This run uses the ASAP7 PDK with modified .lib files. The gates' delay, capacitance and power values were changed, so the results differ from those of the original ASAP7. The other PDK files (.lef, .gds, wire RC) are unchanged.

File: src/rtl/tpm_cmd_pkg.sv
// Shared TPM command-header constants, parser state encoding and tag helper.
package tpm_cmd_pkg;

    localparam logic [15:0] TPM_ST_NO_SESSIONS = 16'h8001;
    localparam logic [15:0] TPM_ST_SESSIONS    = 16'h8002;

    localparam logic [31:0] TPM_RC_SUCCESS      = 32'h0000_0000;
    localparam logic [31:0] TPM_RC_BAD_TAG      = 32'h0000_001E;
    localparam logic [31:0] TPM_RC_COMMAND_SIZE = 32'h0000_0142;

    // tag(2) + commandSize(4) + commandCode(4)
    localparam int unsigned HDR_LEN   = 10;
    // last byte that contributes to cmd_param; later bytes are drained
    localparam int unsigned PARAM_END = 15;

    typedef enum logic [3:0] {
        StIdle,
        StTag,
        StSize,
        StCode,
        StParam,
        StDrain,
        StIssue,
        StWaitAck,
        StErr
    } state_t;

    function automatic logic is_legal_tag(input logic [15:0] tag);
        return (tag == TPM_ST_NO_SESSIONS) || (tag == TPM_ST_SESSIONS);
    endfunction

endpackage

File: src/rtl/cmd_timeout_counter.sv
// Inter-byte timeout counter: counts consecutive enabled cycles without an accepted byte.
// Only present when CMD_PARSER_TIMEOUT_EN is defined.
`ifdef CMD_PARSER_TIMEOUT_EN
module cmd_timeout_counter #(
    parameter int unsigned TIMEOUT_CYCLES = 50000000
) (
    input  logic i_clk,
    input  logic i_rst_n,
    input  logic i_enable,
    input  logic i_clear,
    output logic o_expired
);

    logic [31:0] r_count;

    // Expire on the TIMEOUT_CYCLES-th consecutive idle enabled cycle.
    assign o_expired = i_enable && !i_clear && (r_count == TIMEOUT_CYCLES - 1);

    // Count idle cycles; restart on any accepted byte or when not parsing.
    always_ff @(posedge i_clk or negedge i_rst_n) begin
        if (!i_rst_n) begin
            r_count <= 32'd0;
        end else if (!i_enable || i_clear) begin
            r_count <= 32'd0;
        end else begin
            r_count <= r_count + 32'd1;
        end
    end

endmodule
`endif

File: src/rtl/cmd_header_parser.sv
// TPM command header parser: accepts a big-endian byte stream, validates tag and
// commandSize, captures commandCode and the first parameter bits, drains the rest,
// then strobes cmd_start_n and holds results until cmd_ack.
// Optional inter-byte timeout: define CMD_PARSER_TIMEOUT_EN.
module cmd_header_parser
    import tpm_cmd_pkg::*;
#(
    parameter int unsigned MAX_CMD_SIZE   = 4096,
    parameter int unsigned TIMEOUT_CYCLES = 50000000
) (
    input  logic        clock,
    input  logic        reset_n,
    input  logic        byte_valid,
    input  logic [7:0]  byte_data,
    output logic        byte_ready,
    input  logic [7:0]  locality_in,
    input  logic        cmd_ack,
    output logic [31:0] tpm_cc,
    output logic [32:0] cmd_param,
    output logic [7:0]  locality,
    output logic        cmd_start_n,
    output logic [31:0] hdr_rc,
    output logic        busy
);

    state_t      r_state;
    state_t      w_state_nxt;
    logic        r_live;
    logic [7:0]  r_tag_hi;
    logic [31:0] r_size;
    logic [23:0] r_code;
    logic [31:0] r_cnt;
    logic [31:0] r_tpm_cc;
    logic [32:0] r_param;
    logic [7:0]  r_loc;
    logic [31:0] r_rc;

    logic        w_rdy_state;
    logic        w_start_n;
    logic        w_busy;
    logic        w_accept;
    logic        w_timeout;
    logic [31:0] w_byte_num;
    logic [15:0] w_tag_full;
    logic [31:0] w_size_full;
    logic        w_size_bad;
    state_t      w_done_state;

    assign byte_ready  = r_live && w_rdy_state;
    assign cmd_start_n = w_start_n;
    assign busy        = w_busy;
    assign tpm_cc      = r_tpm_cc;
    assign cmd_param   = r_param;
    assign locality    = r_loc;
    assign hdr_rc      = r_rc;

    assign w_accept     = byte_valid && byte_ready;
    // 1-based index of the byte being accepted this cycle
    assign w_byte_num   = r_cnt + 32'd1;
    assign w_tag_full   = {r_tag_hi, byte_data};
    assign w_size_full  = {r_size[23:0], byte_data};
    assign w_size_bad   = (w_size_full < HDR_LEN) || (w_size_full > MAX_CMD_SIZE);
    // A bad tag lets the command run to its end, then reports instead of issuing
    assign w_done_state = (r_rc == TPM_RC_BAD_TAG) ? StErr : StIssue;

`ifdef CMD_PARSER_TIMEOUT_EN
    logic w_parsing;
    assign w_parsing = (r_state == StTag)   || (r_state == StSize) ||
                       (r_state == StCode)  || (r_state == StParam) ||
                       (r_state == StDrain);

    cmd_timeout_counter #(
        .TIMEOUT_CYCLES(TIMEOUT_CYCLES)
    ) u_timeout (
        .i_clk    (clock),
        .i_rst_n  (reset_n),
        .i_enable (w_parsing),
        .i_clear  (w_accept),
        .o_expired(w_timeout)
    );
`else
    assign w_timeout = 1'b0;
`endif

    // Byte-ready is held off until the first clock after reset release.
    always_ff @(posedge clock or negedge reset_n) begin
        if (!reset_n) begin
            r_live <= 1'b0;
        end else begin
            r_live <= 1'b1;
        end
    end

    // State register.
    always_ff @(posedge clock or negedge reset_n) begin
        if (!reset_n) begin
            r_state <= StIdle;
        end else begin
            r_state <= w_state_nxt;
        end
    end

    // Next-state and state-decoded outputs.
    always_comb begin
        w_state_nxt = r_state;
        w_rdy_state = 1'b0;
        w_start_n   = 1'b1;
        w_busy      = 1'b1;
        case (r_state)
            StIdle: begin
                w_busy      = 1'b0;
                w_rdy_state = 1'b1;
                if (w_accept) w_state_nxt = StTag;
            end
            StTag: begin
                w_rdy_state = 1'b1;
                if (w_accept) w_state_nxt = StSize;
            end
            StSize: begin
                w_rdy_state = 1'b1;
                if (w_accept && (r_cnt == 32'd5)) begin
                    w_state_nxt = w_size_bad ? StErr : StCode;
                end
            end
            StCode: begin
                w_rdy_state = 1'b1;
                if (w_accept && (r_cnt == 32'd9)) begin
                    w_state_nxt = (r_size == HDR_LEN) ? w_done_state : StParam;
                end
            end
            StParam: begin
                w_rdy_state = 1'b1;
                if (w_accept) begin
                    if (w_byte_num == r_size) begin
                        w_state_nxt = w_done_state;
                    end else if (w_byte_num == PARAM_END) begin
                        w_state_nxt = StDrain;
                    end
                end
            end
            StDrain: begin
                w_rdy_state = 1'b1;
                if (w_accept && (w_byte_num == r_size)) w_state_nxt = w_done_state;
            end
            StIssue: begin
                w_start_n   = 1'b0;
                w_state_nxt = StWaitAck;
            end
            StWaitAck, StErr: begin
                if (cmd_ack) w_state_nxt = StIdle;
            end
            default: begin
                w_state_nxt = StIdle;
            end
        endcase
        if (w_timeout) w_state_nxt = StErr;
    end

    // Header/parameter capture on each accepted byte.
    always_ff @(posedge clock or negedge reset_n) begin
        if (!reset_n) begin
            r_tag_hi <= 8'd0;
            r_size   <= 32'd0;
            r_code   <= 24'd0;
            r_cnt    <= 32'd0;
            r_tpm_cc <= 32'd0;
            r_param  <= 33'd0;
            r_loc    <= 8'd0;
            r_rc     <= TPM_RC_SUCCESS;
        end else begin
            if (w_accept) begin
                r_cnt <= (r_state == StIdle) ? 32'd1 : w_byte_num;
                case (r_state)
                    StIdle: begin
                        r_tag_hi <= byte_data;
                        r_param  <= 33'd0;
                        r_rc     <= TPM_RC_SUCCESS;
                        r_loc    <= locality_in;
                    end
                    StTag: begin
                        if (!is_legal_tag(w_tag_full)) r_rc <= TPM_RC_BAD_TAG;
                    end
                    StSize: begin
                        r_size <= w_size_full;
                        if ((r_cnt == 32'd5) && w_size_bad) r_rc <= TPM_RC_COMMAND_SIZE;
                    end
                    StCode: begin
                        r_code <= {r_code[15:0], byte_data};
                        if (r_cnt == 32'd9) r_tpm_cc <= {r_code, byte_data};
                    end
                    StParam: begin
                        // parameter bytes 1-4 fill [32:1]; byte 5 contributes bit 0 only
                        case (r_cnt)
                            32'd10:  r_param[32:25] <= byte_data;
                            32'd11:  r_param[24:17] <= byte_data;
                            32'd12:  r_param[16:9]  <= byte_data;
                            32'd13:  r_param[8:1]   <= byte_data;
                            default: r_param[0]     <= byte_data[0];
                        endcase
                    end
                    default: begin
                    end
                endcase
            end
            if (w_timeout) r_rc <= TPM_RC_COMMAND_SIZE;
        end
    end

endmodule

File: config.mk
export PLATFORM = asap7
export DESIGN_NAME = cmd_header_parser
export DESIGN_NICKNAME = d
export VERILOG_FILES = /design/src/rtl/tpm_cmd_pkg.sv /design/src/rtl/cmd_timeout_counter.sv /design/src/rtl/cmd_header_parser.sv
export SDC_FILE = /design/constraint.sdc
export NUM_CORES = 1
export LEC_CHECK = 0
export BC_NLDM_LIB_FILES = /design/modified/asap7sc7p5t_AO_RVT_FF_nldm_211120.lib /design/modified/asap7sc7p5t_INVBUF_RVT_FF_nldm_220122.lib /design/modified/asap7sc7p5t_OA_RVT_FF_nldm_211120.lib /design/modified/asap7sc7p5t_SIMPLE_RVT_FF_nldm_211120.lib /design/modified/asap7sc7p5t_SEQ_RVT_FF_nldm_220123.lib
export BUFFER_PORTS_ARGS = -buffer_cell BUFx3_ASAP7_75t_R
export CAP_MARGIN = 40
export CORE_ASPECT_RATIO = 0.9
export CORE_MARGIN = 1.2
export CORE_UTILIZATION = 60
export CORNER = BC
export DETAILED_ROUTE_END_ITERATION = 10
export PLACE_DENSITY = 0.83
export SKIP_LAST_GASP = 1
export SYNTH_ARGS = -nofsm -noshare
export SYNTH_HDL_FRONTEND = slang
export SYNTH_SLANG_ARGS = --single-unit
export TNS_END_PERCENT = 10
File: constraint.sdc
# times in ps, capacitances in fF
create_clock -name clock -period 629 [get_ports clock]
set_input_delay 0 -clock clock [delete_from_list [all_inputs] [get_ports clock]]
set_output_delay 0 -clock clock [all_outputs]
set_load 3 [all_outputs]
File: asap7_excerpts/config.mk
# Some lines of asap7/config.mk
# A value set with ?= is a default, which the design's own settings replace.
export DONT_USE_CELLS          = *x1p*_ASAP7* *xp*_ASAP7*
export DONT_USE_CELLS          += SDF* ICG*
export MIN_ROUTING_LAYER       ?= M2
export MIN_CLK_ROUTING_LAYER   ?= M4
export MAX_ROUTING_LAYER       ?= M7
File: asap7_excerpts/tech.lef
# Some lines of asap7/lef/asap7_tech_1x_201209.lef
LAYER M2
  TYPE ROUTING ;
  DIRECTION HORIZONTAL ;
  WIDTH 0.018 ;
  PITCH 0.045 0.036 ;
END M2
LAYER M3
  TYPE ROUTING ;
  DIRECTION VERTICAL ;
  PITCH 0.036 ;
  WIDTH 0.018 ;
END M3
LAYER M4
  TYPE ROUTING ;
  DIRECTION HORIZONTAL ;
  PITCH 0.048 ;
  WIDTH 0.024 ;
END M4
LAYER M5
  TYPE ROUTING ;
  DIRECTION VERTICAL ;
  PITCH 0.048 ;
  WIDTH 0.024 ;
END M5
LAYER M6
  TYPE ROUTING ;
  DIRECTION HORIZONTAL ;
  PITCH 0.064 ;
  WIDTH 0.032 ;
END M6
LAYER M7
  TYPE ROUTING ;
  DIRECTION VERTICAL ;
  PITCH 0.064 ;
  WIDTH 0.032 ;
  TYPE ROUTING ;
  DIRECTION VERTICAL ;
END M7
# Some lines of asap7/lef/asap7sc7p5t_28_R_1x_220121a.lef
SITE asap7sc7p5t
  CLASS CORE ;
  SIZE 0.054 BY 0.270 ;
END asap7sc7p5t
File: asap7_excerpts/setRC.tcl
# Some lines of asap7/setRC.tcl
# Resistance in kohm and capacitance in fF, per um of wire. Final timing uses extracted values instead.
set_layer_rc -layer M2 -resistance 4.62311E-02 -capacitance 1.84542E-01
set_layer_rc -layer M3 -resistance 3.63251E-02 -capacitance 1.53955E-01
set_layer_rc -layer M4 -resistance 2.03083E-02 -capacitance 1.89434E-01
set_layer_rc -layer M5 -resistance 1.93005E-02 -capacitance 1.71593E-01
set_layer_rc -layer M6 -resistance 1.18619E-02 -capacitance 1.76146E-01
set_layer_rc -layer M7 -resistance 1.25311E-02 -capacitance 1.47030E-01
set_wire_rc -signal -resistance 3.23151E-02 -capacitance 1.73323E-01
set_wire_rc -clock -resistance 5.13971E-02 -capacitance 1.44549E-01
File: asap7_excerpts/modified/cells.lib
/* Modified .lib (not the original ASAP7 values) */
/* An excerpt, not the whole library; the values are the modified ones that the flow read. It holds,
   for a selection of cell families, the type with the most total area after synthesis of run 1. It
   also covers part of the worst setup path after synthesis of run 1. Delay tables are given for
   some arcs of that path, cut to the rows and columns near its slews and loads. Of an arc's
   conditions, only those that set its delay on the path are kept. The other tables are samples, cut
   to their first index points. All files have the units and conditions of the first. Other cells,
   attributes and tables are omitted. */
/* /design/modified/asap7sc7p5t_AO_RVT_FF_nldm_211120.lib (modified) */
library (asap7sc7p5t_AO_RVT_FF_nldm_211120) {
  delay_model : table_lookup;
  capacitive_load_unit (1,ff);
  leakage_power_unit : "1pW";
  time_unit : "1ps";
  voltage_unit : "1V";
  nom_voltage : 0.77;
  lu_table_template (delay_template_7x7_x1) {
    variable_1 : input_net_transition;
    variable_2 : total_output_net_capacitance;
  }
  cell (AO21x1_ASAP7_75t_R) {
    area : 0.08748;
    leakage_power () {
      value : 202.577;
    }
    pin (Y) {
      direction : output;
      function : "(A1 * A2) + (B)";
    }
    pin (A1) {
      direction : input;
      capacitance : 0.706809;
    }
    pin (A2) {
      direction : input;
      capacitance : 0.722957;
    }
    pin (B) {
      direction : input;
      capacitance : 0.723288;
    }
  }
  cell (AO221x1_ASAP7_75t_R) {
    area : 0.1458;
    pin (Y) {
      direction : output;
      function : "(A1 * A2) + (B1 * B2) + (C)";
      timing () {
        related_pin : "C";
        timing_sense : positive_unate;
        timing_type : combinational;
        when : "(A1 * !A2 * B1 * !B2)";
        cell_fall (delay_template_7x7_x1) {
          index_1 ("20, 40");
          index_2 ("0.72, 1.44, 2.88");
          values ( \
            "34.3562, 37.9767, 43.9968", \
            "39.7754, 43.4706, 49.6251" \
          );
        }
      }
    }
    pin (A1) {
      direction : input;
      capacitance : 0.597814;
    }
    pin (A2) {
      direction : input;
      capacitance : 0.558842;
    }
    pin (B1) {
      direction : input;
      capacitance : 0.650296;
    }
    pin (B2) {
      direction : input;
      capacitance : 0.612848;
    }
    pin (C) {
      direction : input;
      capacitance : 0.60923;
    }
  }
}
/* /design/modified/asap7sc7p5t_INVBUF_RVT_FF_nldm_220122.lib (modified) */
library (asap7sc7p5t_INVBUF_RVT_FF_nldm_211120) {
  lu_table_template (delay_template_7x7_x1) {
    variable_1 : input_net_transition;
    variable_2 : total_output_net_capacitance;
  }
  cell (BUFx2_ASAP7_75t_R) {
    area : 0.0729;
    leakage_power () {
      value : 144.384;
    }
    pin (Y) {
      direction : output;
      function : "A";
    }
    pin (A) {
      direction : input;
      capacitance : 0.55396;
    }
  }
  cell (BUFx6f_ASAP7_75t_R) {
    area : 0.1458;
    pin (Y) {
      direction : output;
      function : "A";
      timing () {
        related_pin : "A";
        timing_sense : positive_unate;
        timing_type : combinational;
        cell_fall (delay_template_7x7_x1) {
          index_1 ("10, 20, 40");
          index_2 ("2.88, 5.76, 11.52");
          values ( \
            "24.0572, 26.9714, 31.941", \
            "29.5931, 32.5525, 37.431", \
            "37.5385, 40.662, 45.7668" \
          );
        }
      }
    }
    pin (A) {
      direction : input;
      capacitance : 1.27983;
    }
  }
  cell (INVx1_ASAP7_75t_R) {
    area : 0.04374;
    leakage_power () {
      value : 48.9243;
    }
    pin (Y) {
      direction : output;
      function : "!A";
      timing () {
        related_pin : "A";
        timing_sense : negative_unate;
        timing_type : combinational;
        cell_rise (delay_template_7x7_x1) {
          index_1 ("5, 10, 20");
          index_2 ("0.72, 1.44, 2.88");
          values ( \
            "6.94988, 9.59248, 14.7671", \
            "8.92764, 11.8428, 16.9941", \
            "11.7266, 15.5987, 21.7003" \
          );
        }
      }
    }
    pin (A) {
      direction : input;
      capacitance : 0.731576;
    }
  }
}
/* /design/modified/asap7sc7p5t_OA_RVT_FF_nldm_211120.lib (modified) */
library (asap7sc7p5t_OA_RVT_FF_nldm_211120) {
  lu_table_template (delay_template_7x7_x1) {
    variable_1 : input_net_transition;
    variable_2 : total_output_net_capacitance;
  }
  power_lut_template (power_template_7x7_x1) {
    variable_1 : input_transition_time;
    variable_2 : total_output_net_capacitance;
  }
  cell (OA21x2_ASAP7_75t_R) {
    area : 0.10206;
    leakage_power () {
      value : 330.316;
    }
    pin (Y) {
      direction : output;
      function : "(A1 * B) + (A2 * B)";
      timing () {
        related_pin : "A1";
        timing_sense : positive_unate;
        timing_type : combinational;
        cell_rise (delay_template_7x7_x1) {
          index_1 ("5, 10");
          index_2 ("1.44, 2.88");
          values ( \
            "17.6737, 20.5333", \
            "19.3252, 22.1854" \
          );
        }
      }
      internal_power () {
        related_pin : "B";
        when : "(!A1 * A2)";
        rise_power (power_template_7x7_x1) {
          index_1 ("5, 10, 20");
          index_2 ("1.44, 2.88, 5.76");
          values ( \
            "0.391347, 0.409458, 0.429639", \
            "0.380713, 0.397622, 0.418876", \
            "0.372141, 0.38424, 0.391694" \
          );
        }
      }
    }
    pin (A1) {
      direction : input;
      capacitance : 0.680193;
    }
    pin (A2) {
      direction : input;
      capacitance : 0.713339;
    }
    pin (B) {
      direction : input;
      capacitance : 0.699953;
    }
  }
}
/* /design/modified/asap7sc7p5t_SIMPLE_RVT_FF_nldm_211120.lib (modified) */
library (asap7sc7p5t_SIMPLE_RVT_FF_nldm_250407) {
  lu_table_template (delay_template_7x7) {
    variable_1 : input_net_transition;
    variable_2 : total_output_net_capacitance;
  }
  power_lut_template (power_template_7x7) {
    variable_1 : input_transition_time;
    variable_2 : total_output_net_capacitance;
  }
  cell (AND2x4_ASAP7_75t_R) {
    area : 0.1458;
    pin (Y) {
      direction : output;
      function : "(A * B)";
      timing () {
        related_pin : "B";
        timing_sense : positive_unate;
        timing_type : combinational;
        cell_rise (delay_template_7x7) {
          index_1 ("10, 20, 40");
          index_2 ("2.88, 5.76");
          values ( \
            "31.4778, 36.5368", \
            "36.7115, 41.8003", \
            "43.5143, 48.6741" \
          );
        }
      }
    }
    pin (A) {
      direction : input;
      capacitance : 1.37651;
    }
    pin (B) {
      direction : input;
      capacitance : 1.32651;
    }
  }
  cell (AND3x1_ASAP7_75t_R) {
    area : 0.08748;
    cell_leakage_power : 88.9856;
    leakage_power () {
      value : 88.9856;
    }
    pin (Y) {
      direction : output;
      function : "(A * B * C)";
    }
    pin (A) {
      direction : input;
      capacitance : 0.797053;
    }
    pin (B) {
      direction : input;
      capacitance : 0.747185;
    }
    pin (C) {
      direction : input;
      capacitance : 0.787409;
    }
  }
  cell (NAND2x1_ASAP7_75t_R) {
    area : 0.08748;
    cell_leakage_power : 133.632;
    leakage_power () {
      value : 133.632;
    }
    pin (Y) {
      direction : output;
      function : "(!A) + (!B)";
      internal_power () {
        related_pin : "B";
        rise_power (power_template_7x7) {
          index_1 ("5, 10");
          index_2 ("0.72, 1.44, 2.88");
          values ( \
            "0.388488, 0.424743, 0.457916", \
            "0.354324, 0.385779, 0.422366" \
          );
        }
      }
    }
    pin (A) {
      direction : input;
      capacitance : 1.40267;
    }
    pin (B) {
      direction : input;
      capacitance : 1.40471;
    }
  }
  cell (NAND2x2_ASAP7_75t_R) {
    area : 0.1458;
    pin (Y) {
      direction : output;
      function : "(!A) + (!B)";
      timing () {
        related_pin : "B";
        timing_sense : negative_unate;
        timing_type : combinational;
        cell_rise (delay_template_7x7) {
          index_1 ("20, 40, 80");
          index_2 ("1.44, 2.88, 5.76");
          values ( \
            "20.0355, 25.5407, 34.3135", \
            "26.5373, 33.6929, 45.2082", \
            "36.2608, 45.7007, 60.8202" \
          );
        }
      }
    }
    pin (A) {
      direction : input;
      capacitance : 2.72882;
    }
    pin (B) {
      direction : input;
      capacitance : 2.88829;
    }
  }
  cell (NOR2x1_ASAP7_75t_R) {
    area : 0.08748;
    cell_leakage_power : 90.8283;
    leakage_power () {
      value : 90.8283;
    }
    pin (Y) {
      direction : output;
      function : "(!A * !B)";
      timing () {
        related_pin : "A";
        timing_sense : negative_unate;
        timing_type : combinational;
        cell_rise (delay_template_7x7) {
          index_1 ("5, 10, 20");
          index_2 ("0.72, 1.44");
          values ( \
            "11.189, 14.3042", \
            "13.1988, 16.4134", \
            "15.7881, 19.6208" \
          );
        }
      }
    }
    pin (A) {
      direction : input;
      capacitance : 0.958707;
    }
    pin (B) {
      direction : input;
      capacitance : 0.971687;
    }
  }
  cell (OR4x1_ASAP7_75t_R) {
    area : 0.10206;
    cell_leakage_power : 139.312;
    leakage_power () {
      value : 139.312;
    }
    pin (Y) {
      direction : output;
      function : "(A) + (B) + (C) + (D)";
      timing () {
        related_pin : "A";
        timing_sense : positive_unate;
        timing_type : combinational;
        cell_rise (delay_template_7x7) {
          index_1 ("5, 10, 20");
          index_2 ("0.72, 1.44");
          values ( \
            "11.1767, 13.4844", \
            "12.7737, 15.0841", \
            "14.975, 17.3315" \
          );
        }
      }
    }
    pin (A) {
      direction : input;
      capacitance : 0.591237;
    }
    pin (B) {
      direction : input;
      capacitance : 0.552281;
    }
    pin (C) {
      direction : input;
      capacitance : 0.551101;
    }
    pin (D) {
      direction : input;
      capacitance : 0.567399;
    }
  }
  cell (TIEHIx1_ASAP7_75t_R) {
    area : 0.04374;
    cell_leakage_power : 1.86807;
    leakage_power () {
      value : 1.86807;
    }
    pin (H) {
      direction : output;
      function : "1";
    }
  }
  cell (XNOR2x2_ASAP7_75t_R) {
    area : 0.16038;
    cell_leakage_power : 274.77;
    leakage_power () {
      value : 274.77;
    }
    pin (Y) {
      direction : output;
      function : "(A * B) + (!A * !B)";
      timing () {
        related_pin : "A";
        timing_sense : non_unate;
        timing_type : combinational;
        cell_rise (delay_template_7x7) {
          index_1 ("5, 10");
          index_2 ("1.44, 2.88");
          values ( \
            "26.5412, 29.4435", \
            "28.0201, 30.9293" \
          );
        }
      }
    }
    pin (A) {
      direction : input;
      capacitance : 1.19046;
    }
    pin (B) {
      direction : input;
      capacitance : 1.11577;
    }
  }
}
/* /design/modified/asap7sc7p5t_SEQ_RVT_FF_nldm_220123.lib (modified) */
library (asap7sc7p5t_SEQ_RVT_FF_nldm_220123) {
  lu_table_template (delay_template_7x7) {
    variable_1 : input_net_transition;
    variable_2 : total_output_net_capacitance;
  }
  power_lut_template (passive_power_template_7x1) {
    variable_1 : input_transition_time;
  }
  cell (DFFASRHQNx1_ASAP7_75t_R) {
    area : 0.37908;
    leakage_power () {
      value : 322.234;
    }
    pin (QN) {
      direction : output;
      function : "IQN";
      timing () {
        related_pin : "CLK";
        timing_sense : non_unate;
        timing_type : rising_edge;
        cell_rise (delay_template_7x7) {
          index_1 ("5, 10, 20");
          index_2 ("0.72, 1.44, 2.88");
          values ( \
            "55.7853, 61.1185, 69.9212", \
            "58.0731, 63.4215, 72.2284", \
            "62.1619, 67.5109, 76.3171" \
          );
        }
      }
    }
    pin (CLK) {
      direction : input;
      capacitance : 0.639003;
      internal_power () {
        when : "(!D * !RESETN * !SETN * !QN)";
        rise_power (passive_power_template_7x1) {
          index_1 ("5, 10");
          values ( \
            "0.36126, 0.356033" \
          );
        }
      }
    }
    pin (D) {
      direction : input;
      capacitance : 0.791755;
    }
    pin (RESETN) {
      direction : input;
      capacitance : 1.01969;
    }
    pin (SETN) {
      direction : input;
      capacitance : 1.47886;
    }
    ff (IQN,IQNN) {
      clear : "!SETN";
      clocked_on : "CLK";
      next_state : "!D";
      preset : "!RESETN";
    }
  }
}
# results with the modified .lib
## Word level (Yosys, flattened, before mapping)

Index checks and enable logic that the tools add are counted.

| word-level totals | value |
|---|---|
| bits in latches | 0 |
| memories | 0 |
| ROM bits | 0 |
| bits in registers | 206 |
| input port bits | 20 |
| RAM bits | 0 |
| word-level logic and storage cells | 103 |

| cells by class | value |
|---|---|
| bitwise logic cells | 0 |
| divide/modulo/power cells | 0 |
| order comparisons | 2 |
| reductions and logical operators | 25 |
| shifts and indexed selects | 0 |
| multipliers | 0 |
| equality and inequality tests | 35 |
| mux-type cells | 26 |
| $add $sub $neg | 1 |

Operators with widths:

| cell | number |
|---|---|
| 32-bit by 4-bit equality test with 1-bit output (second input constant) | 7 |
| 32-bit 2-to-1 mux | 3 |
| 32-bit one-hot mux with 3 select lines | 1 |
| 33-bit one-hot mux with 2 select lines | 1 |
| 4-bit 2-to-1 mux | 12 |
| 32-bit by 1-bit adder with 32-bit output (second input constant) | 1 |
| 16-bit equality test (second input constant) | 2 |
| 32-bit by 3-bit equality test with 1-bit output (second input constant) | 1 |
| 32-bit equality test | 1 |
| 32-bit by 5-bit equality test with 1-bit output (second input constant) | 1 |
| 32-bit by 13-bit > comparator with 1-bit output (second input constant) | 1 |
| 32-bit by 4-bit less-than comparator with 1-bit output (second input constant) | 1 |
| 8-bit 2-to-1 mux | 4 |
| 4-bit one-hot mux with 8 select lines | 1 |
| 2-bit inequality test (second input constant) | 11 |
| 3-bit AND reduction | 6 |
| 4-bit by 3-bit equality test with 1-bit output (second input constant) | 4 |
| 4-bit by 2-bit equality test with 1-bit output (second input constant) | 2 |
| 8-bit AND reduction | 1 |
| 1-bit logical AND | 6 |
| 2-bit by 1-bit inequality test with 1-bit output (second input constant) | 3 |
| 2-bit AND reduction | 3 |
| 6-bit OR reduction | 1 |
| 4-bit by 1-bit equality test with 1-bit output (second input constant) | 1 |
| 10 further kinds | 14 |

## Logic depth before layout (Yosys ltp)

Gate-level depths: netlist of run 1.

| logic depth | value |
|---|---|
| word-level depth | 8 |
| mapped depth | 13 |
| gate-level depth less buffers | 10 |

## Worst setup path before layout of run 1

No wires, ideal clock.

| path | value |
|---|---|
| path kind | register to register |
| start | register r_cnt[16] |
| end | register r_state[2] |
| required time | 606.2 ps |
| arrival | 531.8 ps |
| setup time | 22.8 ps |
| clock period less this slack | 554.6 ps |
| cell stages (with the launch flop) | 13 |
| path slack | 74.4 ps |
| buffers on the path | 2 |
| cell sequence | DFFASRHQNx1 BUFx6f AND4x1 AND5x1 AND5x1 AND5x1 AOI21x1 AO221x1 AO21x1 AO21x1 BUFx6f NAND2x2 AND2x4 |

| on the way | value |
|---|---|
| longest elaborated chain between the ends | 5 |
| elaborated cells between the ends (all ways) | 16 |

Ends and longest elaborated chain:

| item | line | RTL |
|---|---|---|
| from (decl) | cmd_header_parser.sv:32 | `logic [31:0] r_cnt;` |
| from (signal assigned) | cmd_header_parser.sv:172 | `r_cnt <= (r_state == StIdle) ? 32'd1 : w_byte_num;` |
| 32-bit by 1-bit adder with 32-bit output | cmd_header_parser.sv:59 | `assign w_byte_num = r_cnt + 32'd1;` |
| 32-bit equality test | cmd_header_parser.sv:134, cmd_header_parser.sv:143 |  |
| 4-bit 2-to-1 mux / 1-bit logical AND (equally long branches) | cmd_header_parser.sv:134, cmd_header_parser.sv:143 |  |
| 4-bit 2-to-1 mux / 2-bit inequality test (equally long branches) | -- |  |
| 4-bit one-hot mux with 8 select lines / 8-bit AND reduction (equally long branches) | -- |  |
| to (signal assigned) | cmd_header_parser.sv:97 | `r_state <= StIdle;` |
| to (signal assigned) | cmd_header_parser.sv:99 | `r_state <= w_state_nxt;` |
| to (decl) | cmd_header_parser.sv:26 | `state_t r_state;` |

Parallel ways exist; a longest one is shown, timed or not. The select of a mux whose other input is x is not followed.
A chain may end at the register's enable or synchronous reset.

## Worst setup path after layout of run 1

| path | value |
|---|---|
| start | register r_cnt[8] |
| end | register r_state[2] |

Same word-level chain as after synthesis.

## Use of the excerpt's cells after synthesis of run 1

Cells by type:

| cell | number | area (um2) |
|---|---|---|
| DFFASRHQNx1 | 177 | 67.097 |
| OA21x2 | 80 | 8.165 |
| NAND2x1 | 82 | 7.173 |
| AO21x1 | 81 | 7.086 |
| BUFx2 | 81 | 5.905 |
| INVx1 | 124 | 5.424 |
| XNOR2x2 | 30 | 4.811 |
| AND3x1 | 45 | 3.937 |
| NOR2x1 | 44 | 3.849 |
| OR4x1 | 29 | 2.960 |
| BUFx6f | 5 | 0.729 |
| AO221x1 | 4 | 0.583 |
| AND2x4 | 2 | 0.292 |
| NAND2x2 | 1 | 0.146 |
| TIEHIx1 | 1 | 0.044 |
| other types (24) | 249 | 27.833 |
| all cells | 1035 | 146.033 |

## Cell delays on the worst setup path before layout of run 1

No wires, ideal clock.

| start of the path | value |
|---|---|
| path kind | register to register |
| clock arrival at the launching flip-flop | 0.0 ps |

Arcs:

| cell | timing arc | edge in and out | slew at the input (ps) | output load (fF) | arc delay (ps) | output arrival (ps) |
|---|---|---|---|---|---|---|
| DFFASRHQNx1 | CLK to QN | rise to rise | 0.0 | 1.28 | 57.6 | 57.6 |
| BUFx6f | A to Y | rise to rise | 26.2 | 5.99 | 32.8 | 90.4 |
| AND4x1 | B to Y | rise to rise | 17.8 | 0.68 | 46.0 | 136.4 |
| AND5x1 | E to Y | rise to rise | 22.0 | 0.68 | 63.0 | 199.4 |
| AND5x1 | E to Y | rise to rise | 24.9 | 2.04 | 71.0 | 270.4 |
| AND5x1 | D to Y | rise to rise | 40.4 | 1.96 | 74.4 | 344.7 |
| AOI21x1 | A2 to Y | rise to fall | 40.9 | 1.16 | 16.2 | 360.9 |
| AO221x1 | C to Y | fall to fall | 20.7 | 0.72 | 34.6 | 395.5 |
| AO21x1 | B to Y | fall to fall | 12.5 | 0.72 | 23.5 | 418.9 |
| AO21x1 | B to Y | fall to fall | 10.6 | 1.28 | 25.3 | 444.2 |
| BUFx6f | A to Y | fall to fall | 14.0 | 9.73 | 32.6 | 476.8 |
| NAND2x2 | B to Y | fall to rise | 21.2 | 1.32 | 20.0 | 496.8 |
| AND2x4 | B to Y | rise to rise | 25.9 | 0.79 | 35.0 | 531.8 |

| at the end point | value |
|---|---|
| arrival | 531.8 ps |
| required time | 606.2 ps |
| path slack | 74.4 ps |

# results with the modified .lib
==> results.txt, run 1 <==
Cts bufs inserted - 17
Hold Fails Final Rpt - 6
Setup ws final - 17.91 ps
Async SR Flop Fraction - 100.0%
Flop pwr share - 34.8%
Register Area - 67.10 sq um
Max Clock Freq - 1.636 GHz
Most Used Layer, Global Route - M2
Finish-stage setup viols - 0
Setup WS pre-CTS - 35.22 ps
Area delta synth->final - 19.48%
Post-CTS Setup Inserts - 0
Peak supply drop - 0.006609 V
Post-Route WL - 3.389 mm
Post-synthesis cell area - 146.0 sq um
Data arrival, critical path - 715 ps
Skew-Pair Late Insertion Delay - 127 ps
Slew margin rel. - 22.78%
Die width - 18.84 um
Number of synthesized register bits - 177
Routability cong. - 0.6546
Post-DP HPWL - 2.315 mm
Crit path required time - 733 ps
Share of layout cells above drive strength 1 - 31.42%
Number of global-route vias before repair - 9897
Rows - 54
Clock sink count - 177
Clock skew - 13.08 ps
IO Count - 128
Drt wl/cell - 2.281 um
Die height - 17.20 um
Synthesized area per cell - 0.1411 sq um
Root buf cell - BUFx4
Number of routed nets with antenna violations - 0
M4 GRT Util - 4.060%
Yosys cell types - 39
Vias/cell - 7.521
WL M2 - 1.111 mm
Diode count - 0
Worst-margin pin slew - 247.1 ps
Clock power frac - 19.7%
Failing checks - hold timing
M2 global-route usage - 29.77%
Initial core utilization - 61.21%
Largest net degree at the start of global routing - 73
Crit Path Class - reg2reg
Crit path from - r_cnt[8]
Input/output buffers - 101
Clock buffer depth - 2
Die area - 324.1 sq um
GRT overflow - 0
M3 Use GR - 25.07%
Core footprint - 238.6 sq um
Filler Cell Count - 1109
Int Power - 1408 uW
Slew Limit Fails - 0
Ys flop type - DFFASRHQNx1
Net Sw Frac - 36.91%
Fin nets - 1385
Fin crit period - 611.1 ps
Total iterations of the first detailed-routing run - 4
Status - complete, but fails checks
Fin crit share - 97.15%
WHS - -6.760 ps
Pwr per Cell Area - 12800 nW/um^2
Clk slew on worst S/H paths - 30 ps
Via count - 11180
H-tree levels - 4
Maxcap violations - 0
CP endpoint kind - register
CTS Hold Bufs - 90
Total track usage - 12.44%
CP Max Fanout - 16
Setup TNS Final - 0 ps
R2R Path Start - r_cnt[8]
HP Class - in2async
Wire length on M4 - 525 um
Drt drc - 0
Area of the multi-input gates - 64.82 sq um
Leakage - 0.1793 uW
First-iteration detailed-routing DRC count - 384
CTS tree - built
Combinational power share - 45.5%
Startpoint Class - register
M3 WL - 1.681 mm
Final Core Density - 73.14%
Sequential fraction of the synthesis area - 45.95%
Yosys Warn Count - 1
NetSw - 824.0 uW
RSZ-0062 raised after global routing - false
First-pass GRT wire length - 5.250 mm
Post-Syn Instances - 1035
## power groups by stage
| stage | combinational [uW] | clock, uW | sequential (uW) |
|---|---|---|---|
| 2_1_floorplan | 871 | 0 | 728 |
| 5_1_grt | 1040 | 455 | 784 |
| 6_report | 1020 | 441 | 777 |
| 4_1_cts | 1010 | 440 | 772 |
| 3_3_place_gp | 971 | 0 | 783 |
| 3_5_place_dp | 980 | 0 | 785 |
## logic make-up after synthesis
kind of cell | synth area share, %
simple gates | 21.36
compound gates | 18.29
buf+inv | 9.734
flops | 45.95
xor+xnor | 4.613
other cells | 0.05990
## cell usage after synthesis, drive strengths merged (2+ instances only)
| library cell | number | area, sq um |
|---|---|---|
| DFFASRHQN | 177 | 67.10 |
| INV | 124 | 5.424 |
| BUF | 107 | 8.792 |
| NAND2 | 83 | 7.319 |
| AO21 | 81 | 7.086 |
| OA21 | 80 | 8.165 |
| AND2 | 46 | 4.141 |
| AND3 | 45 | 3.937 |
| NOR2 | 44 | 3.849 |
| AOI21 | 39 | 4.549 |
| XNOR2 | 30 | 4.811 |
| OR4 | 29 | 2.960 |
| OR3 | 28 | 2.449 |
| AND5 | 18 | 2.274 |
| AO32 | 15 | 1.750 |
| AND4 | 12 | 1.225 |
| AO22 | 12 | 1.575 |
| XOR2 | 12 | 1.925 |
| OR5 | 11 | 1.298 |
| OAI21 | 8 | 0.9331 |
| OAI22 | 8 | 1.166 |
| OR2 | 7 | 0.6124 |
| NOR3 | 6 | 0.9623 |
| AO221 | 4 | 0.5832 |
| AOI22 | 2 | 0.2916 |
| OA211 | 2 | 0.2333 |
## per-stage QoR
step                cell area, sq um  instances  hold slack (ps)  power [uW]
floorplan                      154.9       1237           -25.52        1599
global placement               160.6       1364            25.06        1755
detailed placement             160.6       1364            25.60        1765
CTS                            174.5       1486            2.566        2218
global route                   174.5       1486           0.3630        2284
finish                         174.5       1486           -6.760        2232
## layout by cell type, fill, tap and decap left out, types with 28 or more instances in the layout
master and n:
AND3x1 44, INVx1 124, OA21x2 80, OR4x1 29
BUFx2 89, AO21x1 81, TIEHIx1 178, AOI21x1 39
NOR2x1 44, NAND2x1 80, XNOR2x2 30, BUFx3 123
DFFASRHQNx1 177, AND2x2 43, OR3x1 28
## sequential cells by signal, summed over array words and instances (netlist names), 3 cells and up
| signal | cells |
|---|---|
| r_size | 32 |
| r_code | 24 |
| r_cnt | 32 |
| cmd_param | 33 |
| locality | 8 |
| r_state | 4 |
| hdr_rc | 3 |
| r_tag_hi | 8 |
| tpm_cc | 32 |
## path summary, 6_finish.rpt
path,end,slack [ps],depth (start not counted)
setup reg to reg,r_state[2],18,11
max in group asynchronous,r_size[11],524,6
hold / removal,r_cnt[7],-7,5
hold reg to reg,r_code[16],67,1
setup / recovery,r_state[2],18,11
min in group clock,locality[2],5,7
## worst max-delay path, stage by stage (launching register included)
cell	delay (ps)
DFFASRHQNx1	87
BUFx3	45
OR5x1	46
OR4x1	72
NOR3x1	40
XNOR2x2	42
AO32x1	34
OR5x1	40
OR5x2	43
AO21x1	58
NAND2x2	36
AND2x4	41
## area by class of cell
class / count / share of cell area [%]
tap: 108 / 1.805
multi-input combinational: 625 / 37.15
clock inverter: 14 / 1.930
tie: 204 / 5.114
inverter: 124 / 3.109
timing repair buffer: 216 / 10.25
sequential: 177 / 38.46
clock buffer: 18 / 2.181
## routing by layer
| metal | vias to the layer above | part of all wire [%] |
|---|---|---|
| M5 | 2 | 2.1 |
| M4 | 105 | 15 |
| M2 | 6063 | 33 |
| M7 | - | 0 |
| M3 | 1101 | 50 |
| M1 | 3905 | - |
| M6 | 0 | 0 |
No activity file was read; power rests on OpenSTA's default activity.
==> run 2: changes to the inputs <==
--- a/config.mk
+++ b/config.mk
@@ -5,6 +5,7 @@
 export SDC_FILE = /design/constraint.sdc
 export NUM_CORES = 1
 export LEC_CHECK = 0
+export ABC_AREA = 1
 export BC_NLDM_LIB_FILES = /design/modified/asap7sc7p5t_AO_RVT_FF_nldm_211120.lib /design/modified/asap7sc7p5t_INVBUF_RVT_FF_nldm_220122.lib /design/modified/asap7sc7p5t_OA_RVT_FF_nldm_211120.lib /design/modified/asap7sc7p5t_SIMPLE_RVT_FF_nldm_211120.lib /design/modified/asap7sc7p5t_SEQ_RVT_FF_nldm_220123.lib
 export BUFFER_PORTS_ARGS = -buffer_cell BUFx3_ASAP7_75t_R
 export CAP_MARGIN = 40
@@ -18,4 +19,3 @@
 export SYNTH_ARGS = -nofsm -noshare
 export SYNTH_HDL_FRONTEND = slang
 export SYNTH_SLANG_ARGS = --single-unit
-export TNS_END_PERCENT = 10
==> constraint.sdc (replaced) <==
# times in ps, capacitances in fF
create_clock -name clock -period 629 [get_ports clock]
set_input_delay 0 -clock clock [delete_from_list [all_inputs] [get_ports clock]]
set_output_delay 0 -clock clock [all_outputs]
set_load 5 [all_outputs]
# results with the modified .lib
==> run 2 against run 1 <==
Compared with the run above:
- the flow now finishes without violations
- sequential cell count stayed put
- combinational power is 6% higher
- cell area is 7.5% higher
- global-route usage hardly changed
- via count is 8.6% higher
- worst hold slack better by 11 ps
- non-clock buffer count is 20 lower
- synthesized area is 8.7% higher
- die area is 7.6% higher
- synthesized cell count is 19% higher
- critical path type unchanged
- critical endpoint is now tpm_cc[1]
- largest power group unchanged
==> results.txt, run 2 <==
Yosys top cell area share - 42.26% (-3.7 points)
Total iterations of the first detailed-routing run - 4 (unchanged)
Core footprint - 258.0 sq um (+8.2%)
Top cells by area, synth - DFFASRHQNx1, NOR2x1, AO21x1, INVx1, OAI21x1
Worst R2R Path Depth - 9 (-2)
Pwr per Cell Area - 11550 nW/um^2 (-9.7%)
Share of layout cells above drive strength 1 - 23.70% (-7.7 points)
Number of routed nets with antenna violations - 0 (unchanged)
Slew Limit Fails - 0 (unchanged)
CP Max Fanout - 64 (+48)
Vias/cell - 7.163 (-4.8%)
Area delta synth->final - 18.10%
Peak supply drop - 0.004441 V (-33%)
Slew margin rel. - 21.02% (-1.8 points)
Number of synthesized register bits - 177 (unchanged)
Most common cell in the netlist - INVx1
Cts bufs inserted - 17 (unchanged)
Async SR Flop Fraction - 100.0% (unchanged)
Clk slew on worst S/H paths - 31 ps (about the same)
Max Clock Freq - 1.847 GHz (+13%)
Fin cells - 1694 (+14%)
Die width - 19.55 um (+3.7%)
Post-DP HPWL - 2.645 mm (+14%)
Worst-margin pin slew - 252.7 ps (+5.655 ps)
Drt wl/cell - 2.132 um (-6.5%)
Synthesized area per cell - 0.1289 sq um (-8.7%)
Hold path depth - 6
Die height - 17.83 um (+3.7%)
Cell area after layout - 187.5 sq um (+7.5%)
Drt drc - 0 (unchanged)
Setup TNS Final - 0 ps (unchanged)
HP Class - in2reg
Xor and xnor area share after synthesis - 2.828% (-1.8 points)
Commonest non-fill, non-tap cell in the layout - INVx1
H-tree levels - 4 (unchanged)
Hold path endpoint - r_cnt[5]
Skew-Pair Late Insertion Delay - 124 ps (-3 ps)
IO Count - 128 (unchanged)
Finish-stage setup viols - 0 (unchanged)
Area of placed instances - 174.4 sq um (+8.6%)
Clock skew - 10.10 ps (-2.981 ps)
Leakage - 0.2022 uW (+13%)
First-iteration detailed-routing DRC count - 288 (-25%)
Sequential fraction of the synthesis area - 42.26% (-3.7 points)
HP Start - byte_valid
Hold Fails Final Rpt - 0 (-6)
M3 WL - 1.719 mm (+2.3%)
GRT overflow - 0 (unchanged)
Fin crit period - 541.5 ps (-69.59 ps)
Max reg flops - 33 (unchanged)
WHS - 4.012 ps (+10.77 ps)
Clock sink count - 177 (unchanged)
Fin nets - 1589 (+15%)
Commonest cells in the netlist - INVx1, NOR2x1, DFFASRHQNx1
Die area - 348.6 sq um (+7.6%)
R2R Path End - tpm_cc[1]
Post-synthesis adder-cell area fraction - 0% (unchanged)
Crit Path Class - reg2reg
Post-synthesis compound-gate area fraction - 19.65% (+1.4 points)
Simple-gate share of the synthesized area - 24.53% (+3.2 points)
Root buf cell - BUFx4
Number of global-route vias before repair - 10800 (+9.1%)
Largest net degree at the start of global routing - 70 (-4.1%)
Wire length on M4 - 569 um (+8.4%)
Clock buffer depth - 2 (unchanged)
WL M2 - 1.233 mm (+11%)
Startpoint Class - register
Data arrival, critical path - 662 ps (-52 ps)
Diode count - 0 (unchanged)
Rows - 56 (+3.7%)
Yosys Warn Count - 1 (unchanged)
CP endpoint kind - register
Crit path required time - 750 ps (+17 ps)
Post-Route WL - 3.611 mm (+6.6%)
RSZ-0062 raised after global routing - false
Input/output buffers - 101 (unchanged)
Fin crit share - 86.09% (-11 points)
First-pass GRT wire length - 5.628 mm (+7.2%)
Final Core Density - 72.68% (-0.46 points)
Maxcap violations - 0 (unchanged)
Initial core utilization - 61.54% (+0.33 points)
# placed instances - 1577 (+16%)
Post-Syn Instances - 1232 (+19%)
Cell accounting for the most synthesized area - DFFASRHQNx1
Status - finished clean
Post-synthesis cell area - 158.8 sq um (+8.7%)
Via count - 12130 (+8.6%)
R2R Path Start - r_state[2]
Max Used Layer - M5
Commonest non-fill, non-tap cells in the layout - INVx1, NOR2x1, TIEHIx1
CTS tree - built
Routability cong. - 0.6251 (-4.5%)
Largest family of logic cells by synthesized area - simple AND/OR/NAND/NOR gates
Ys flop type - DFFASRHQNx1
Yosys cell types - 37 (-5.1%)
Total track usage - 12.46% (+0.015 points)
Worst reg-to-reg setup slack - 87 ps (+70 ps)
run 2: cell types whose count changed after synthesis, sizes merged, moves of 16 or more:
cell	delta
AND2	-41
AND3	-21
AND5	-17
AO21	+63
AOI21	-20
BUF	-27
INV	+104
NAND2	-56
NOR2	+144
OA21	-69
OAI21	+76
OR2	+82
OR4	+16
XNOR2	-28
run 2: what timing repair did:
item | in CTS | in global routing
endpoints found under the hold margin | 157 | 1
setup buffers | 0 | 0
hold buffers | 84 | 1
run 2: through the flow:
stage	power, uW	worst slack (ps)
floorplan	1543	143.0
global placement	1700	120.0
detailed placement	1710	112.2
CTS	2155	91.94
global route	2222	72.23
finish	2167	87.50
run 2: layout make-up:
cell class                 instances  area [sq um]
clock buffer                      18         3.455
clock inverter                    14         3.383
fill                            1239         70.48
inverter                         228         10.02
multi-input combinational        745         74.82
sequential                       177         67.10
tap                              112         3.266
tie                              204         8.923
timing repair buffer             196         16.56
run 2: critical path, cell delays in order, from the launching register on:
cell and delay [ps]:
DFFASRHQNx1 99, OA211x2 38, AND2x2 60, INVx1 54, OR4x1 43, NOR2x1 21, AND2x4 97, NOR2x1 35
AO21x1 32, BUFx2 28
run 2: worst max path at each step:
| stage | start | to | slack [ps] |
|---|---|---|---|
| after floorplan | r_cnt[1] | r_state[3] | 143 |
| after global placement | r_state[2] | tpm_cc[24] | 120 |
| after detailed placement | r_state[2] | tpm_cc[24] | 112 |
| after CTS | r_state[2] | tpm_cc[1] | 92 |
| after global routing | r_state[2] | tpm_cc[6] | 72 |
| final | r_state[2] | tpm_cc[1] | 87 |
run 2: cell families after synthesis:
| group | Yosys count |
|---|---|
| AND/OR/NAND/NOR | 418 |
| other | 2 |
| AO/OA/AOI/OAI | 299 |
| flip-flops | 177 |
| XOR/XNOR | 28 |
| buffers and inverters | 308 |
run 2: power by group:
part           internal (uW)  leakage [uW]  switching [uW]
clock network            196       0.00786             229
registers                552        0.0327             111
logic                    526         0.162             552
run 2: per-layer routing:
layer  track usage (%)  vias to the layer above
M3               24.15                     1082
M2               30.97                     6557
M7                   0                        -
M4               3.771                       93
M6                   0                        0
M5               2.397                        0
M1                   -                     4402
==> run 3: changes to the inputs <==
--- a/config.mk
+++ b/config.mk
@@ -5,11 +5,9 @@
 export SDC_FILE = /design/constraint.sdc
 export NUM_CORES = 1
 export LEC_CHECK = 0
-export ABC_AREA = 1
 export BC_NLDM_LIB_FILES = /design/modified/asap7sc7p5t_AO_RVT_FF_nldm_211120.lib /design/modified/asap7sc7p5t_INVBUF_RVT_FF_nldm_220122.lib /design/modified/asap7sc7p5t_OA_RVT_FF_nldm_211120.lib /design/modified/asap7sc7p5t_SIMPLE_RVT_FF_nldm_211120.lib /design/modified/asap7sc7p5t_SEQ_RVT_FF_nldm_220123.lib
 export BUFFER_PORTS_ARGS = -buffer_cell BUFx3_ASAP7_75t_R
 export CAP_MARGIN = 40
-export CORE_ASPECT_RATIO = 0.9
 export CORE_MARGIN = 1.2
 export CORE_UTILIZATION = 60
 export CORNER = BC
# results with the modified .lib
==> run 3 against run 2 <==
Compared with the run above:
- the flow now finishes with violations (hold timing)
- via count fell by 7.7%
- clock skew down 0.21 ps
- final cell count fell by 12%
- largest cell class is now flip-flops and latches
- largest power group unchanged
==> results.txt, run 3 (synthesis gave the netlist of run 1 again) <==
Max Clock Freq - 1.641 GHz (-11%)
Vias/cell - 7.524 (+5.0%)
WHS - -4.247 ps (-8.259 ps)
Maxcap violations - 0 (unchanged)
Slew Limit Fails - 0 (unchanged)
First-iteration detailed-routing DRC count - 324 (+13%)
Via count - 11200 (-7.7%)
Drt wl/cell - 2.296 um (+7.7%)
Pwr per Cell Area - 12950 nW/um^2 (+12%)
Clock power frac - 18.6% (-1.0 points)
Combinational power share - 47.1% (-2.7 points)
Net Sw Frac - 38.51% (-2.7 points)
Data arrival, critical path - 710 ps (+48 ps)
Diode count - 0 (unchanged)
Bufs and invs on worst path - 0 (-2)
First-pass GRT wire length - 5.214 mm (-7.4%)
Worst reg-to-reg setup slack - 20 ps (-68 ps)
Peak supply drop - 0.005559 V (+25%)
Clk slew on worst S/H paths - 33 ps (+2 ps)
Largest net degree at the start of global routing - 81 (+16%)
Fin nets - 1382 (-13%)
Input/output buffers - 101 (unchanged)
Die width - 18 um (-7.9%)
Root buf cell - BUFx4
Fin crit share - 96.88% (+11 points)
Post-CTS Setup Inserts - 0 (unchanged)
GRT overflow - 0 (unchanged)
Setup TNS Final - 0 ps (unchanged)
Max reg flops - 33 (unchanged)
Worst-margin pin slew - 238.7 ps (-14.01 ps)
Post-DP HPWL - 2.286 mm (-14%)
CTS tree - built
NetSw - 868.9 uW (-2.6%)
Post-Route WL - 3.417 mm (-5.4%)
Number of global-route vias before repair - 9699 (-10%)
Most frequent CP cell - AND5x1
Clock buffer depth - 2 (unchanged)
Max incr delay on CP - 90 ps (-8 ps)
Slew margin rel. - 25.39% (+4.4 points)
Slowest-stage cell, CP - DFFASRHQNx1
H-tree levels - 4 (unchanged)
Critical-path cell list - AND4x1 > AND5x1 > AND5x1 > AND5x1 > AOI21x1 > AO221x1 > AO21x1 > AO21x1 > NAND2x2 > AND2x4
Core footprint - 239.3 sq um (-7.2%)
Cts bufs inserted - 17 (unchanged)
Crit Path Class - reg2reg
Fin crit period - 609.4 ps (+67.88 ps)
Finish-stage setup viols - 0 (unchanged)
Initial core utilization - 61.01% (-0.53 points)
CP Max Fanout - 8 (-88%)
Clock skew - 9.893 ps (-0.2103 ps)
Flop pwr share - 34.2% (+3.6 points)
Status - complete, but fails checks
Crit path max-delay family - simple AND/OR/NAND/NOR gates
Register Area - 67.10 sq um (unchanged)
Die area - 324.0 sq um (-7.1%)
Filler Cell Count - 1092 (-12%)
Area of the multi-input gates - 64.82 sq um (-13%)
Drt drc - 0 (unchanged)
Total iterations of the first detailed-routing run - 4 (unchanged)
Commonest non-fill, non-tap cells in the layout - TIEHIx1, DFFASRHQNx1, INVx1
RSZ-0062 raised after global routing - false
Number of routed nets with antenna violations - 0 (unchanged)
Commonest non-fill, non-tap cell in the layout - TIEHIx1
Int Power - 1387 uW (+8.9%)
Hold Fails Final Rpt - 9 (+9)
Clock sink count - 177 (unchanged)
Crit path required time - 729 ps (-20 ps)
Skew-Pair Late Insertion Delay - 125 ps (about the same)
Startpoint Class - register
Share of layout cells above drive strength 1 - 31.22% (+7.5 points)
CP endpoint kind - register
Die height - 18 um (+0.94%)
Failing checks - hold timing
R2R Path Start - r_cnt[15]
Rows - 57 (+1.8%)
Crit path from - r_cnt[15]
Area delta synth->final - 19.27%
IO Count - 128 (unchanged)
CTS Hold Bufs - 88 (+4.8%)
Leakage - 0.1782 uW (-12%)
HP Class - in2async
Routability cong. - 0.6493 (+3.9%)
Total track usage - 12.56% (+0.10 points)
-- run 3: changes by cell type in the layout (fill, tap and decap cells not counted), moves of 28 or more --
cell,change
NOR2x1,-143
INVx1,-101
OAI21x1,-76
OR2x2,-75
OA21x2,+69
AO21x1,-63
NAND2x1,+57
AND2x2,+39
XNOR2x2,+28
-- run 3: worst reg2reg max path: stages, from the launching register on --
cell and delay (ps):
DFFASRHQNx1 90, AND4x1 65, AND5x1 65, AND5x1 74
AND5x1 78, AOI21x1 18, AO221x1 36, AO21x1 25
AO21x1 56, NAND2x2 37, AND2x4 41
-- run 3: worst paths after layout --
path,endpoint,cells after the start
min reg2reg,r_code[16],1
min,locality[4],5
min in group clock,r_cnt[0],6
max,r_state[2],10
max in group asynchronous,r_cnt[20],6
max reg2reg,r_state[2],10
-- run 3: stage by stage --
step / utilization, % / setup slack (ps) / instance area (sq um) / cells / power (uW)
floorplan: - / 74.40 / 154.9 / 1237 / 1648
global placement: 67.13 / 48.34 / 160.7 / 1369 / 1801
detailed placement: 67.13 / 44.68 / 160.7 / 1369 / 1811
CTS: 72.77 / 27.99 / 174.2 / 1488 / 2241
global route: 72.77 / 14.31 / 174.2 / 1488 / 2308
finish: 72.77 / 19.62 / 174.2 / 1488 / 2256
-- run 3: routing by layer --
metal / GRT usage [%] / vias to the layer above / wire [um]
M7: 0 / - / 0
M6: 0 / 0 / 0
M5: 2.946 / 0 / 117
M4: 2.808 / 132 / 430
M3: 27.18 / 1024 / 1794
M2: 28.28 / 6141 / 1074
M1: - / 3898 / -
-- run 3: cell type report --
type                            count  share of cell area [%]
Tap cell                          114                   1.909
Clock inverter                     14                   2.076
Tie cell                          204                   5.123
Timing Repair Buffer              213                   10.10
Inverter                          124                   3.114
Sequential cell                   177                   38.52
Multi-Input combinational cell    625                   37.22
Clock buffer                       17                   1.934
-- run 3: power groups by stage --
stage	sequential, uW	combinational [uW]	clock, uW
after floorplan	728	920	0
after global placement	779	1020	0
after detailed placement	781	1030	0
after CTS	768	1060	418
after global routing	780	1090	435
final	772	1060	420
